### src/rtl/jpeg_stream_pkg.sv
// Shared register map, status layout, unpacker states and FIFO entry format
// for the JPEG byte-stream output port.
package jpeg_stream_pkg;

  localparam logic [1:0] REG_DATA   = 2'd0;
  localparam logic [1:0] REG_BYTE   = 2'd1;
  localparam logic [1:0] REG_STATUS = 2'd2;
  localparam logic [1:0] REG_CTRL   = 2'd3;

  localparam int ST_EMPTY = 0;
  localparam int ST_FULL  = 1;
  localparam int ST_BUSY  = 2;
  localparam int ST_OVF   = 3;
  localparam int ST_COUNT = 8;

  typedef enum logic [1:0] {IDLE, SEND, STUFF} state_t;

  // len holds nbytes-1; bytes leave MSB-first starting at word byte[len]
  typedef struct packed {
    logic [1:0]  len;
    logic [31:0] word;
  } entry_t;

  function automatic logic [7:0] byte_sel(input logic [31:0] w, input logic [1:0] i);
    return w[{i, 3'b000} +: 8];
  endfunction

endpackage

### src/rtl/jpeg_stream_fifo.sv
// Synchronous FIFO (module stream_fifo) with head-of-queue combinational read.
// A push while full is dropped even when a pop happens in the same cycle.
module stream_fifo #(
  parameter int W     = 34,
  parameter int DEPTH = 8
) (
  input  logic                     clock,
  input  logic                     reset,
  input  logic                     push,
  input  logic                     pop,
  input  logic [W-1:0]             din,
  output logic [W-1:0]             dout,
  output logic                     full,
  output logic                     empty,
  output logic [$clog2(DEPTH):0]   count
);

  localparam int AW = $clog2(DEPTH);
  localparam int CW = AW + 1;

  logic [W-1:0]  mem [DEPTH];
  logic [AW-1:0] wp, rp;
  logic          do_push, do_pop;

  assign full    = count == CW'(DEPTH);
  assign empty   = count == '0;
  assign do_push = push & ~full;
  assign do_pop  = pop & ~empty;
  assign dout    = mem[rp];

  always_ff @(posedge clock) begin
    if (do_push) mem[wp] <= din;
  end

  always_ff @(posedge clock or posedge reset) begin
    if (reset) begin
      wp    <= '0;
      rp    <= '0;
      count <= '0;
    end else begin
      if (do_push) wp <= wp + AW'(1);
      if (do_pop)  rp <= rp + AW'(1);
      count <= count + CW'(do_push) - CW'(do_pop);
    end
  end

endmodule

### src/rtl/jpeg_stream_port.sv
// Memory-mapped JPEG output port: register decode, FIFO and MSB-first byte unpacker.
// Define JPEG_STREAM_STUFF_EN to add CTRL.bit0 and 0x00 insertion after every 0xFF byte.
module jpeg_stream_port
  import jpeg_stream_pkg::*;
#(
  parameter int               WIDTH = 32,
  parameter int               DEPTH = 8,
  parameter logic [WIDTH-1:0] BASE  = 32'h0000_1000
) (
  input  logic             clock,
  input  logic             reset,
  input  logic [WIDTH-1:0] ramaddress,
  input  logic             writeram,
  input  logic [WIDTH-1:0] writeramdata,
  output logic [WIDTH-1:0] readramdata,
  output logic             hit,
  output logic [7:0]       out_data,
  output logic             out_valid,
  input  logic             out_ready
);

  localparam int CW = $clog2(DEPTH) + 1;

  logic [1:0]    off;
  logic          wr_en, push, pop, full, empty, overflow, stuff_on;
  logic [CW-1:0] count;
  entry_t        din, head;
  state_t        state;
  logic [31:0]   hold, status;
  logic [1:0]    idx;
  logic          hs, last, stuff_now, adv;
  logic          addr_unused;

  assign off         = ramaddress[3:2];
  assign addr_unused = ^ramaddress[1:0];
  assign hit         = ramaddress[WIDTH-1:4] == BASE[WIDTH-1:4];
  assign wr_en       = hit & writeram;
  assign push        = wr_en & ((off == REG_DATA) | (off == REG_BYTE));

  always_comb begin
    din.len  = (off == REG_DATA) ? 2'd3 : 2'd0;
    din.word = (off == REG_DATA) ? writeramdata : {24'h0, writeramdata[7:0]};
  end

  stream_fifo #(.W($bits(entry_t)), .DEPTH(DEPTH)) u_fifo (
    .clock (clock),
    .reset (reset),
    .push  (push),
    .pop   (pop),
    .din   (din),
    .dout  (head),
    .full  (full),
    .empty (empty),
    .count (count)
  );

  // Overflow is judged on pre-edge full, so a same-cycle pop never rescues the push
  always_ff @(posedge clock or posedge reset) begin
    if (reset)
      overflow <= 1'b0;
    else if (push && full)
      overflow <= 1'b1;
    else if (wr_en && off == REG_STATUS && writeramdata[ST_OVF])
      overflow <= 1'b0;
  end

`ifdef JPEG_STREAM_STUFF_EN
  logic stuff_en;
  always_ff @(posedge clock or posedge reset) begin
    if (reset)
      stuff_en <= 1'b0;
    else if (wr_en && off == REG_CTRL)
      stuff_en <= writeramdata[0];
  end
  assign stuff_on = stuff_en;
`else
  assign stuff_on = 1'b0;
`endif

  always_comb begin
    status             = '0;
    status[ST_EMPTY]   = empty;
    status[ST_FULL]    = full;
    status[ST_BUSY]    = ~empty | (state != IDLE);
    status[ST_OVF]     = overflow;
    status[ST_COUNT +: 8] = 8'(count);
  end

  always_comb begin
    readramdata = '0;
    if (hit) begin
      case (off)
        REG_STATUS: readramdata = status;
        REG_CTRL:   readramdata = {31'h0, stuff_on};
        default:    readramdata = '0;
      endcase
    end
  end

  // Stuffing is decided at the FF byte's own handshake, so CTRL changes only
  // affect later FF bytes.
  assign hs        = out_valid & out_ready;
  assign last      = idx == 2'd0;
  assign stuff_now = (state == SEND) & hs & (out_data == 8'hFF) & stuff_on;
  assign adv       = hs & ~stuff_now;
  assign pop       = ~empty & ((state == IDLE) | (adv & last));

  always_ff @(posedge clock or posedge reset) begin
    if (reset) begin
      state     <= IDLE;
      hold      <= '0;
      idx       <= '0;
      out_data  <= '0;
      out_valid <= 1'b0;
    end else if (pop) begin
      state     <= SEND;
      hold      <= head.word;
      idx       <= head.len;
      out_data  <= byte_sel(head.word, head.len);
      out_valid <= 1'b1;
    end else if (stuff_now) begin
      state    <= STUFF;
      out_data <= 8'h00;
    end else if (adv) begin
      if (last) begin
        state     <= IDLE;
        out_valid <= 1'b0;
      end else begin
        state    <= SEND;
        idx      <= idx - 2'd1;
        out_data <= byte_sel(hold, idx - 2'd1);
      end
    end
  end

endmodule

### config.mk
export PLATFORM = ihp-sg13g2
export DESIGN_NAME = jpeg_stream_port
export DESIGN_NICKNAME = d
export VERILOG_FILES = /design/src/rtl/jpeg_stream_pkg.sv /design/src/rtl/jpeg_stream_fifo.sv /design/src/rtl/jpeg_stream_port.sv
export SDC_FILE = /design/constraint.sdc
export NUM_CORES = 1
export LEC_CHECK = 0
export BUFFER_PORTS_ARGS = -buffer_cell sg13g2_buf_4
export CORE_MARGIN = 20
export CORE_UTILIZATION = 55
export DETAILED_ROUTE_END_ITERATION = 10
export PLACE_DENSITY = 0.77
export SYNTH_ARGS = -nofsm -noshare
export SYNTH_HDL_FRONTEND = slang
export SYNTH_SLANG_ARGS = --single-unit
### constraint.sdc
create_clock -name clock -period 2.3 [get_ports clock]
set_input_delay 0.115 -clock clock [delete_from_list [all_inputs] [get_ports clock]]
set_output_delay 0.115 -clock clock [all_outputs]
set_load 0.03 [all_outputs]
==> results of run 1 <==
-- area by class of cell --
| type | instances | area (µm²) |
|---|---|---|
| Clock buffer | 50 | 2050 |
| Fill cell | 2071 | 15300 |
| Inverter | 14 | 76.2 |
| Multi-Input combinational cell | 807 | 9870 |
| Sequential cell | 317 | 15500 |
| Tie cell | 288 | 2090 |
| Timing Repair Buffer | 251 | 2580 |
-- report_power, final --
group          internal (mW)  switching (mW)  total (mW)
clock network           2.84            1.54        4.38
registers               7.45   0.00000000892        7.45
logic                 0.0657           0.142       0.208
total                   10.4            1.68        12.0
-- sequential cells by signal, indices dropped and copies added, names as in the netlist --
register and cells:
out_valid 1, u_fifo.count 4, u_fifo.rp 3, state 1, u_fifo.wp 3, out_data 8, overflow 1, idx 2
u_fifo.mem 264, hold 30
-- worst max-delay path, cell delays in order (launching register included) --
cell      delay, ns
dfrbpq_1       0.33
buf_2          0.26
mux4_1         0.28
mux2_1         0.27
inv_1          0.13
nor2_1         0.09
o21ai_1        0.16
a22oi_1        0.08
-- worst max-delay path by stage --
stage	start	endpoint	slack [ns]	cells past startpoint
3_5_place_dp	ramaddress[7]	u_fifo.mem[7][17]	0.27	10
4_1_cts	u_fifo.count[2]	u_fifo.mem[5][23]	0.59	9
5_1_grt	u_fifo.rp[0]	out_data[6]	0.43	8
2_1_floorplan	ramaddress[7]	readramdata[1]	0.82	6
3_3_place_gp	ramaddress[7]	u_fifo.mem[7][0]	0.34	9
6_report	u_fifo.rp[0]	out_data[6]	0.55	7
-- cells in the final DEF, fill, tap and decap left out, drive strengths merged, types with 14 or more instances in the layout --
| master | Yosys | layout |
|---|---|---|
| nand2 | 255 | 255 |
| tiehi | 1 | 264 |
| buf | 139 | 294 |
| tielo | 1 | 24 |
| mux4 | 69 | 69 |
| dfrbpq | 317 | 317 |
| and2 | 14 | 14 |
| nor2 | 19 | 19 |
| inv | 14 | 14 |
| nor2b | 22 | 22 |
| a21oi | 27 | 27 |
| o21ai | 231 | 231 |
| mux2 | 95 | 95 |
-- cells by family (layout without fill, tap and decap cells) --
family / Yosys count / in the layout / share of synthesized area (%)
and+or+nand+nor: 358 / 358 / 10.5
DFF: 317 / 317 / 57.8
AOI/OAI and AO/OA: 278 / 278 / 9.65
muxes: 164 / 164 / 16.2
buffers and inverters: 153 / 315 / 5.36
xor gates and xnor gates: 7 / 7 / 0.378
other: 2 / 288 / 0.0541
-- metal layers --
layer	vias up	global-route usage, %
Metal1	5394	-
Metal2	4763	22.7
Metal3	152	14.6
Metal4	0	0.0695
Metal5	-	0
==> run summary, run 1 <==
Worst-case clock buffer depth -> 3
Hold path depth -> 2
Clock sink count -> 317
CTS Root Cell -> buf_8
Max-cap violations -> 0
Drt pass-1 iters -> 4
CP arrival -> 1.92 ns
Initial DRC count -> 519
HPWL after DPL -> 36200 µm
Commonest cells post-synth -> dfrbpq_1 (317), nand2_1 (255), o21ai_1 (231), mux2_1 (95), buf_1 (84)
HP Start -> writeramdata[5]
Layout area overhead -> 19.9%
Routed WL per cell -> 27.8 µm
Initial antenna violation count -> 0
Cts hold-fix bufs -> 1
Nets@finish -> 1796
Fin cells -> 1727
Area leader, netlist -> dfrbpq_1
Register area share after synthesis -> 57.8%
Distinct cell type count after synthesis -> 31
Cts bufs inserted -> 49
Tot Pwr -> 12.0 mW
Max_slew headroom -> 79.2%
Core Rows -> 57
CTS tree -> built
Final Hold Violating Endpoints -> 0
Fraction of layout cells with a size suffix above 1 -> 9.32%
Unrepaired setup endpoints after global routing -> false
Metal3 WL -> 21300 µm
Core area -> 47500 µm²
Setup Fix Bufs, Post-CTS -> 0
Worst vdd ir -> 12.0 mV
Routed WL -> 48000 µm
Final slew viol count -> 0
DIE HEIGHT -> 261 µm
RR Endpoint -> out_data[6]
DR WL Metal4 -> 804 µm
CP Launch Type -> flop
Power density over the cells -> 374 nW/µm²
Largest net degree at the start of global routing -> 9
WP data required -> 2.47 ns
H-tree level count -> 3
Overall routing resource usage -> 9.14%
Synth Flop Type -> dfrbpq_1
Area share of the largest cell type after synthesis -> 57.8%
Synthesis-stage register bit count -> 317
Hold path endpoint -> u_fifo.mem[1][5]
Worst slew pin tran -> 0.522 ns
Number of global-route vias before repair -> 10800
Worst Hold Slack -> 0.0332 ns
Total global routing overflow -> 0
Most numerous cell in the Yosys netlist -> dfrbpq_1
I/O pins -> 110
Crit path time final -> 1.75 ns
Cells after synthesis -> 1279
Cell Area, Synth -> 26900 µm²
Placed cell count -> 1670
Period utilisation layout -> 76.1%
Drt drc -> 0
Port Buf Inserts -> 83
Worst setup EP type -> flop
Area after DPL -> 30000 µm²
# setup viols final -> 0
Avg Vias per Cell -> 5.97
Mean Syn Cell Area -> 21.0 µm²
Final WS setup -> 0.550 ns
R2R Setup Slk -> 0.55 ns
CTS clock-pin slew for the worst setup and hold paths -> 0.02 ns
Max-fanout violation count -> 0
GPL Wtd Cong -> 0.516
Routed vias -> 10300
Clock Latency Late Sink -> 0.31 ns
Final core occ -> 67.8%
Starting Density -> 56.6%
Final worst clock skew -> 0.00510 ns
R2r startpoint -> u_fifo.rp[0]
Post-route cell area -> 32200 µm²
Place WS -> 0.273 ns
Fmax -> 0.572 GHz
CP Class -> reg -> reg
Synthesis warning total -> 1
Detail Route Antenna Nets -> 0
Critical path fanouts, max -> 8
Post-CTS sizing -> 0
Setup TNS -> 0 ns
DR top layer -> Metal4
Hold Crit Class -> in -> reg
Metal2 WL -> 25900 µm
Antenna diodes -> 0
First-pass GRT wire length -> 74600 µm
Lkg Pwr -> 1180 nW
Die W -> 261 µm
Taps Inserted -> 0
Run status -> finished, final reports clean
FF-to-FF path depth -> 7
Die area -> 68100 µm²
Largest cells by area after synthesis -> dfrbpq_1 (58%), mux4_1 (9.8%), o21ai_1 (7.8%), nand2_1 (6.9%), mux2_1 (6.4%)
(Power assumes the default switching activity.)
==> inputs of run 2 (changes only) <==
--- a/config.mk
+++ b/config.mk
@@ -5,11 +5,12 @@
 export SDC_FILE = /design/constraint.sdc
 export NUM_CORES = 1
 export LEC_CHECK = 0
+export ABC_AREA = 1
 export BUFFER_PORTS_ARGS = -buffer_cell sg13g2_buf_4
 export CORE_MARGIN = 20
-export CORE_UTILIZATION = 55
+export CORE_UTILIZATION = 54
 export DETAILED_ROUTE_END_ITERATION = 10
-export PLACE_DENSITY = 0.77
+export PLACE_DENSITY = 0.78
 export SYNTH_ARGS = -nofsm -noshare
 export SYNTH_HDL_FRONTEND = slang
 export SYNTH_SLANG_ARGS = --single-unit
==> constraint.sdc (replaced) <==
create_clock -name clock -period 1.4 [get_ports clock]
set_input_delay 0.07 -clock clock [delete_from_list [all_inputs] [get_ports clock]]
set_output_delay 0.07 -clock clock [all_outputs]
set_load 0.03 [all_outputs]
==> run 2 against run 1 <==
Effect of this change: first-iteration DRC count rose by 32%; final cell count increased by 31%; synthesized cell count up 34%; total power is 64% higher; global-route usage grew 1.1 points; setup slack got worse by 0.49 ns; wire length is 19% higher; core utilization barely moved; clock skew up 0.0064 ns; combinational power rose by 75%; critical endpoint is now u_fifo.mem[7][8].
==> run summary, run 2 <==
Routed WL -> 57000 µm
Family with the most delay on the worst path -> buffers and inverters
Die area -> 71600 µm²
Commonest non-fill, non-tap cell in the layout -> nand2_1
CTS tree -> built
Max_slew headroom -> 86.1%
Post-synthesis xor/xnor area fraction -> 0.311%
Routed vias -> 13000
Run status -> finished, final reports clean
Crit path time final -> 1.34 ns
Initial DRC count -> 686
Cell Area, Synth -> 28000 µm²
Final slew viol count -> 0
Worst path cell trace -> nor2_2 > nand2_2 > nor2_2 > inv_2 > nand3_1 > buf_4 > nor2_2 > nand2_2 > buf_2 > buf_4 > buf_8 > o21ai_1
Crit path buf inv count -> 5
Critical path fanouts, max -> 8
DIE HEIGHT -> 268 µm
Tot Pwr -> 19.7 mW
Port Buf Inserts -> 83
Cells after synthesis -> 1717
Top cell by count, worst path -> nor2_2
Setup TNS -> 0 ns
Avg Vias per Cell -> 5.76
Routed WL per cell -> 25.3 µm
Final Hold Violating Endpoints -> 0
Antenna diodes -> 0
Synthesis warning total -> 1
Number of global-route vias before repair -> 12900
Metal2 WL -> 29700 µm
Mean Syn Cell Area -> 16.3 µm²
Layout area overhead -> 22.7%
Most numerous cell in the Yosys netlist -> nand2_1
Worst setup EP type -> flop
WP data required -> 1.57 ns
Clock sink count -> 318
Initial antenna violation count -> 0
R2R Setup Slk -> 0.06 ns
Power density over the cells -> 575 nW/µm²
HP Start -> writeramdata[3]
Worst slew pin tran -> 0.349 ns
Drt drc -> 0
First-pass GRT wire length -> 88300 µm
Max incr delay on CP -> 0.19 ns
Largest net degree at the start of global routing -> 9
Max-fanout violation count -> 0
Taps Inserted -> 0
Fraction of layout cells with a size suffix above 1 -> 14.5%
RR Endpoint -> u_fifo.mem[7][8]
Metal3 WL -> 24900 µm
H-tree level count -> 3
Largest cells by area after synthesis -> dfrbpq_1 (56%), o21ai_1 (11%), nand2_1 (10%), nand3_1 (4.5%), nand2b_1 (3.4%)
Slowest stage cell, crit path -> dfrbpq_2
Max-cap violations -> 0
CP startpoint -> u_fifo.count[2]
Max FFs per register -> 264
Core area -> 50600 µm²
CTS Root Cell -> buf_8
Largest regs -> u_fifo.mem x264, hold x31, out_data x8
# setup viols final -> 0
HPWL after DPL -> 42600 µm
CP Launch Type -> flop
FF-to-FF path depth -> 12
Core Rows -> 59
I/O pins -> 110
Mux contribution to synthesized area -> 0.195%
Area leader, netlist -> dfrbpq_1
Top reg by flops -> u_fifo.mem
CP arrival -> 1.50 ns
Period utilisation layout -> 95.4%
CP Class -> reg -> reg
Distinct cell type count after synthesis -> 29
Lkg Pwr -> 1240 nW
Fraction of the mapped netlist area in compound gates -> 14.6%
Nets@finish -> 2323
Total global routing overflow -> 0
Synthesis-stage register bit count -> 318
Simple-Gate Fraction of Synth Area -> 21.2%
Die W -> 268 µm
Clock Latency Late Sink -> 0.31 ns
Commonest cells post-synth -> nand2_1 (397), o21ai_1 (325), dfrbpq_1 (318), nand3_1 (138), nand2b_1 (104)
Hold Crit Class -> in -> reg
DR WL Metal4 -> 2350 µm
Starting Density -> 55.2%
Overall routing resource usage -> 10.2%
Fmax -> 0.748 GHz
Drt pass-1 iters -> 4
Detail Route Antenna Nets -> 0
Hold path endpoint -> overflow
Worst-case clock buffer depth -> 3
Most frequent cells in the layout -> nand2_1 (392), o21ai_1 (325), dfrbpq_1 (314)
Largest family of logic cells by synthesized area -> simple AND/OR/NAND/NOR gates
Register area share after synthesis -> 55.7%
Worst vdd ir -> 15.7 mV
Hold path depth -> 4
Unrepaired setup endpoints after global routing -> true
Area share of the largest cell type after synthesis -> 55.7%
Final worst clock skew -> 0.0115 ns
CTS clock-pin slew for the worst setup and hold paths -> 0.03 ns
Synth Flop Type -> dfrbpq_1
R2r startpoint -> u_fifo.count[2]
Cts bufs inserted -> 49
GPL Wtd Cong -> 0.559
## run 2: changes by cell type after synthesis, moves of 18 or more
cell      before  now
nor2b_1       22    3
mux2_1        95    3
a22oi_1       10   28
buf_1         84   48
nand2b_1       9  104
o21ai_1      231  325
mux4_1        69    0
nand3_1        4  138
nor2_1        19   52
buf_8         13   35
a21oi_1       26   75
inv_1         14   68
nand2_1      255  397
## run 2: worst min-delay path: cells and delay by family
| family | cells | cell delay (ns) |
|---|---|---|
| buffers and inverters | 1 | 0.06 |
| AOI/OAI and AO/OA | 2 | 0.11 |
| and+or+nand+nor | 1 | 0.04 |
## run 2: worst max-delay path by stage
stage	cells after the start	to	slack [ns]
final	12	u_fifo.mem[7][8]	0.06
after floorplan	1	hold[0]	0.18
after detailed placement	11	u_fifo.mem[0][8]	-0.10
after global placement	9	out_data[5]	-0.04
after global routing	12	u_fifo.mem[7][23]	-0.02
after CTS	13	u_fifo.mem[4][21]	0.001
## run 2: final cells by class
| cell class | count | area, µm² |
|---|---|---|
| Fill cell | 2417 | 16300 |
| Sequential cell | 318 | 15600 |
| Multi-Input combinational cell | 1182 | 10200 |
| Timing Repair Buffer | 344 | 4030 |
| Tie cell | 288 | 2090 |
| Clock buffer | 49 | 2030 |
| Inverter | 72 | 423 |
| Clock inverter | 1 | 7.26 |
## run 2: through the flow
stage	setup WS (ns)	std cells	util (%)	instance area, µm²	hold WS (ns)
final	0.0639	2254	67.8	34300	0.0300
after global routing	-0.0245	2254	67.8	34300	0.00936
after CTS	0.00124	2247	67.3	34100	0.00331
after detailed placement	-0.103	2191	63.1	31900	0.279
after global placement	-0.0380	2190	63.1	31900	0.275
after floorplan	0.176	2003	-	30000	0.244
## run 2: where the power goes
group / switching, mW / internal (mW) / total [mW]
clock network: 2.58 / 4.61 / 7.19
registers: 0.00000000123 / 12.2 / 12.2
logic: 0.253 / 0.110 / 0.363
## run 2: per-layer routing
layer | GRT usage [%] | share of wire [%] | vias up
Metal3 | 16.0 | 44 | 370
Metal2 | 25.6 | 52 | 5869
Metal5 | 0 | 0.16 | -
Metal1 | - | - | 6731
Metal4 | 0.228 | 4.1 | 4
## run 2: cells by family (layout without fill, tap and decap cells)
logic type | count (synthesis) | after routing
AOI/OAI and AO/OA | 438 | 438
xor gates and xnor gates | 6 | 6
buffers and inverters | 215 | 466
DFF | 318 | 318
muxes | 3 | 3
other | 2 | 288
and+or+nand+nor | 735 | 735
## run 2: repair_timing
| action | 4_1_cts | 5_1_grt |
|---|---|---|
| pin swaps | 2 | 7 |
| hold buffers | 0 | 1 |
| hold endpoints to repair | 0 | 1 |
| gates cloned | 0 | 0 |
| resized for setup | 9 | 40 |
| setup buffers | 7 | 7 |
| endpoints found under the setup margin | 90 | 248 |
==> inputs of run 3 (changes only) <==
--- a/config.mk
+++ b/config.mk
@@ -11,6 +11,7 @@
 export CORE_UTILIZATION = 54
 export DETAILED_ROUTE_END_ITERATION = 10
 export PLACE_DENSITY = 0.78
+export REMOVE_ABC_BUFFERS = 1
 export SYNTH_ARGS = -nofsm -noshare
 export SYNTH_HDL_FRONTEND = slang
 export SYNTH_SLANG_ARGS = --single-unit
==> run 3 against run 2 <==
Effect of this change: clock skew decreased by 0.0033 ns; critical path type unchanged; via count barely moved; clock power about the same; combinational power hardly changed.
==> run summary, run 3 (synthesized netlist as in run 2, its figures left out) <==
Family with the most delay on the worst path -> simple AND/OR/NAND/NOR gates
Starting Density -> 55.2%
Tot Pwr -> 19.7 mW
Fin cells -> 2245
Detail Route Antenna Nets -> 0
Crit path buf inv count -> 4
Max-cap violations -> 0
Fmax -> 0.742 GHz
Initial DRC count -> 697
# setup viols final -> 0
CTS Root Cell -> buf_8
Run status -> finished, final reports clean
Final slew viol count -> 0
Metal3 WL -> 25400 µm
R2r startpoint -> u_fifo.count[1]
FF-to-FF path depth -> 11
GPL Wtd Cong -> 0.577
Taps Inserted -> 0
Antenna diodes -> 0
Largest net degree at the start of global routing -> 9
Routed WL -> 56900 µm
Period utilisation layout -> 96.3%
Overall routing resource usage -> 10.2%
Routed vias -> 13000
Max_slew headroom -> 86.3%
CP Class -> reg -> reg
Hold path depth -> 4
CTS tree -> built
CTS clock-pin slew for the worst setup and hold paths -> 0.03 ns
Worst Hold Slack -> 0.0250 ns
First-pass GRT wire length -> 87400 µm
Lkg Pwr -> 1250 nW
R2R Setup Slk -> 0.05 ns
HP Start -> writeram
Clock Latency Late Sink -> 0.31 ns
Core area -> 50600 µm²
Layout area overhead -> 21.5%
Die W -> 268 µm
Worst slew pin tran -> 0.345 ns
Nets@finish -> 2314
Filler cell count -> 2458
Die area -> 71600 µm²
Total global routing overflow -> 0
Final worst clock skew -> 0.00820 ns
Clock sink count -> 318
Max FFs per register -> 264
Metal2 WL -> 29100 µm
Crit. path cell count -> 11
Worst path cell trace -> nor2_2 > nand2_1 > nor2_1 > inv_2 > nand3_1 > buf_8 > nor2_2 > nand2_2 > buf_8 > buf_4 > o21ai_1
Hold Crit Class -> in -> reg
Drt drc -> 0
Slowest stage cell, crit path -> dfrbpq_2
Max-fanout violation count -> 0
Port Buf Inserts -> 83
Max incr delay on CP -> 0.20 ns
Fraction of layout cells with a size suffix above 1 -> 12.8%
Unrepaired setup endpoints after global routing -> true
WP data required -> 1.57 ns
Placed cell count -> 2188
HPWL after DPL -> 42600 µm
H-tree level count -> 3
Final Hold Violating Endpoints -> 0
Hold path endpoint -> overflow
CP arrival -> 1.51 ns
Crit path time final -> 1.35 ns
Number of global-route vias before repair -> 12900
Critical path fanouts, max -> 8
Setup TNS -> 0 ns
Top reg by flops -> u_fifo.mem
CP Launch Type -> flop
Worst setup EP type -> flop
Core Rows -> 59
Worst-case clock buffer depth -> 3
DIE HEIGHT -> 268 µm
Worst vdd ir -> 16.6 mV
Power density over the cells -> 581 nW/µm²
Largest regs -> u_fifo.mem x264, hold x31, out_data x8
Most frequent cells in the layout -> nand2_1 (393), o21ai_1 (325), dfrbpq_1 (314)
I/O pins -> 110
Cts bufs inserted -> 49
RR Endpoint -> u_fifo.mem[4][10]
DR WL Metal4 -> 2370 µm
Avg Vias per Cell -> 5.78
Drt pass-1 iters -> 4
Commonest non-fill, non-tap cell in the layout -> nand2_1
Initial antenna violation count -> 0
Routed WL per cell -> 25.3 µm
-- run 3: per-layer routing --
metal   vias up  GRT usage (%)  part of all wire [%]
Metal3      339           16.4                    45
Metal5        -              0                     0
Metal4        0          0.210                   4.2
Metal2     5939           25.0                    51
Metal1     6705              -                     -
-- run 3: cell type report --
| cell class | count | area (µm²) | area share, % |
|---|---|---|---|
| inverters | 72 | 415 | 1.22 |
| repair buffers | 335 | 3690 | 10.9 |
| clock buffers | 49 | 2030 | 5.97 |
| clock inverters | 1 | 7.26 | 0.0214 |
| tie cells | 288 | 2090 | 6.15 |
| multi-input cells | 1182 | 10200 | 29.9 |
| flip-flops and latches | 318 | 15600 | 45.9 |
-- run 3: per-stage QoR --
step | area [µm²] | worst slack, ns | util (%)
global route | 34000 | -0.0426 | 67.1
floorplan | 28200 | -1.64 | -
finish | 34000 | 0.0522 | 67.1
global placement | 31600 | 0.00878 | 62.5
detailed placement | 31600 | -0.0355 | 62.5
CTS | 33700 | 0.000781 | 66.6
-- run 3: repair_timing --
item | 4_1_cts | 5_1_grt
endpoints found under the setup margin | 16 | 172
pin swaps | 1 | 5
hold endpoints to repair | 0 | 0
resized for setup | 4 | 53
hold buffers | 0 | 0
setup buffers | 3 | 4
-- run 3: tightest hold or removal path, delay by kind of cell --
| kind | cells | cell delay, ns |
|---|---|---|
| AO/OA/AOI/OAI | 2 | 0.11 |
| buffers and inverters | 1 | 0.06 |
| AND/OR/NAND/NOR | 1 | 0.03 |
-- run 3: worst max path at each step --
stage | start | endpoint | slack, ns
after CTS | u_fifo.rp[1] | out_data[0] | 0.0008
after global routing | u_fifo.rp[0] | out_data[1] | -0.04
after floorplan | u_fifo.rp[0] | out_data[0] | -1.64
after detailed placement | out_valid | out_data[1] | -0.04
final | u_fifo.count[1] | u_fifo.mem[4][10] | 0.05
after global placement | u_fifo.rp[0] | out_data[0] | 0.009
-- run 3: where the power goes --
group | internal, mW | total, mW | switching, mW
Combinational | 0.108 | 0.362 | 0.254
Clock | 4.61 | 7.19 | 2.58
Sequential | 12.2 | 12.2 | 0.00000000107
Total | 16.9 | 19.7 | 2.83
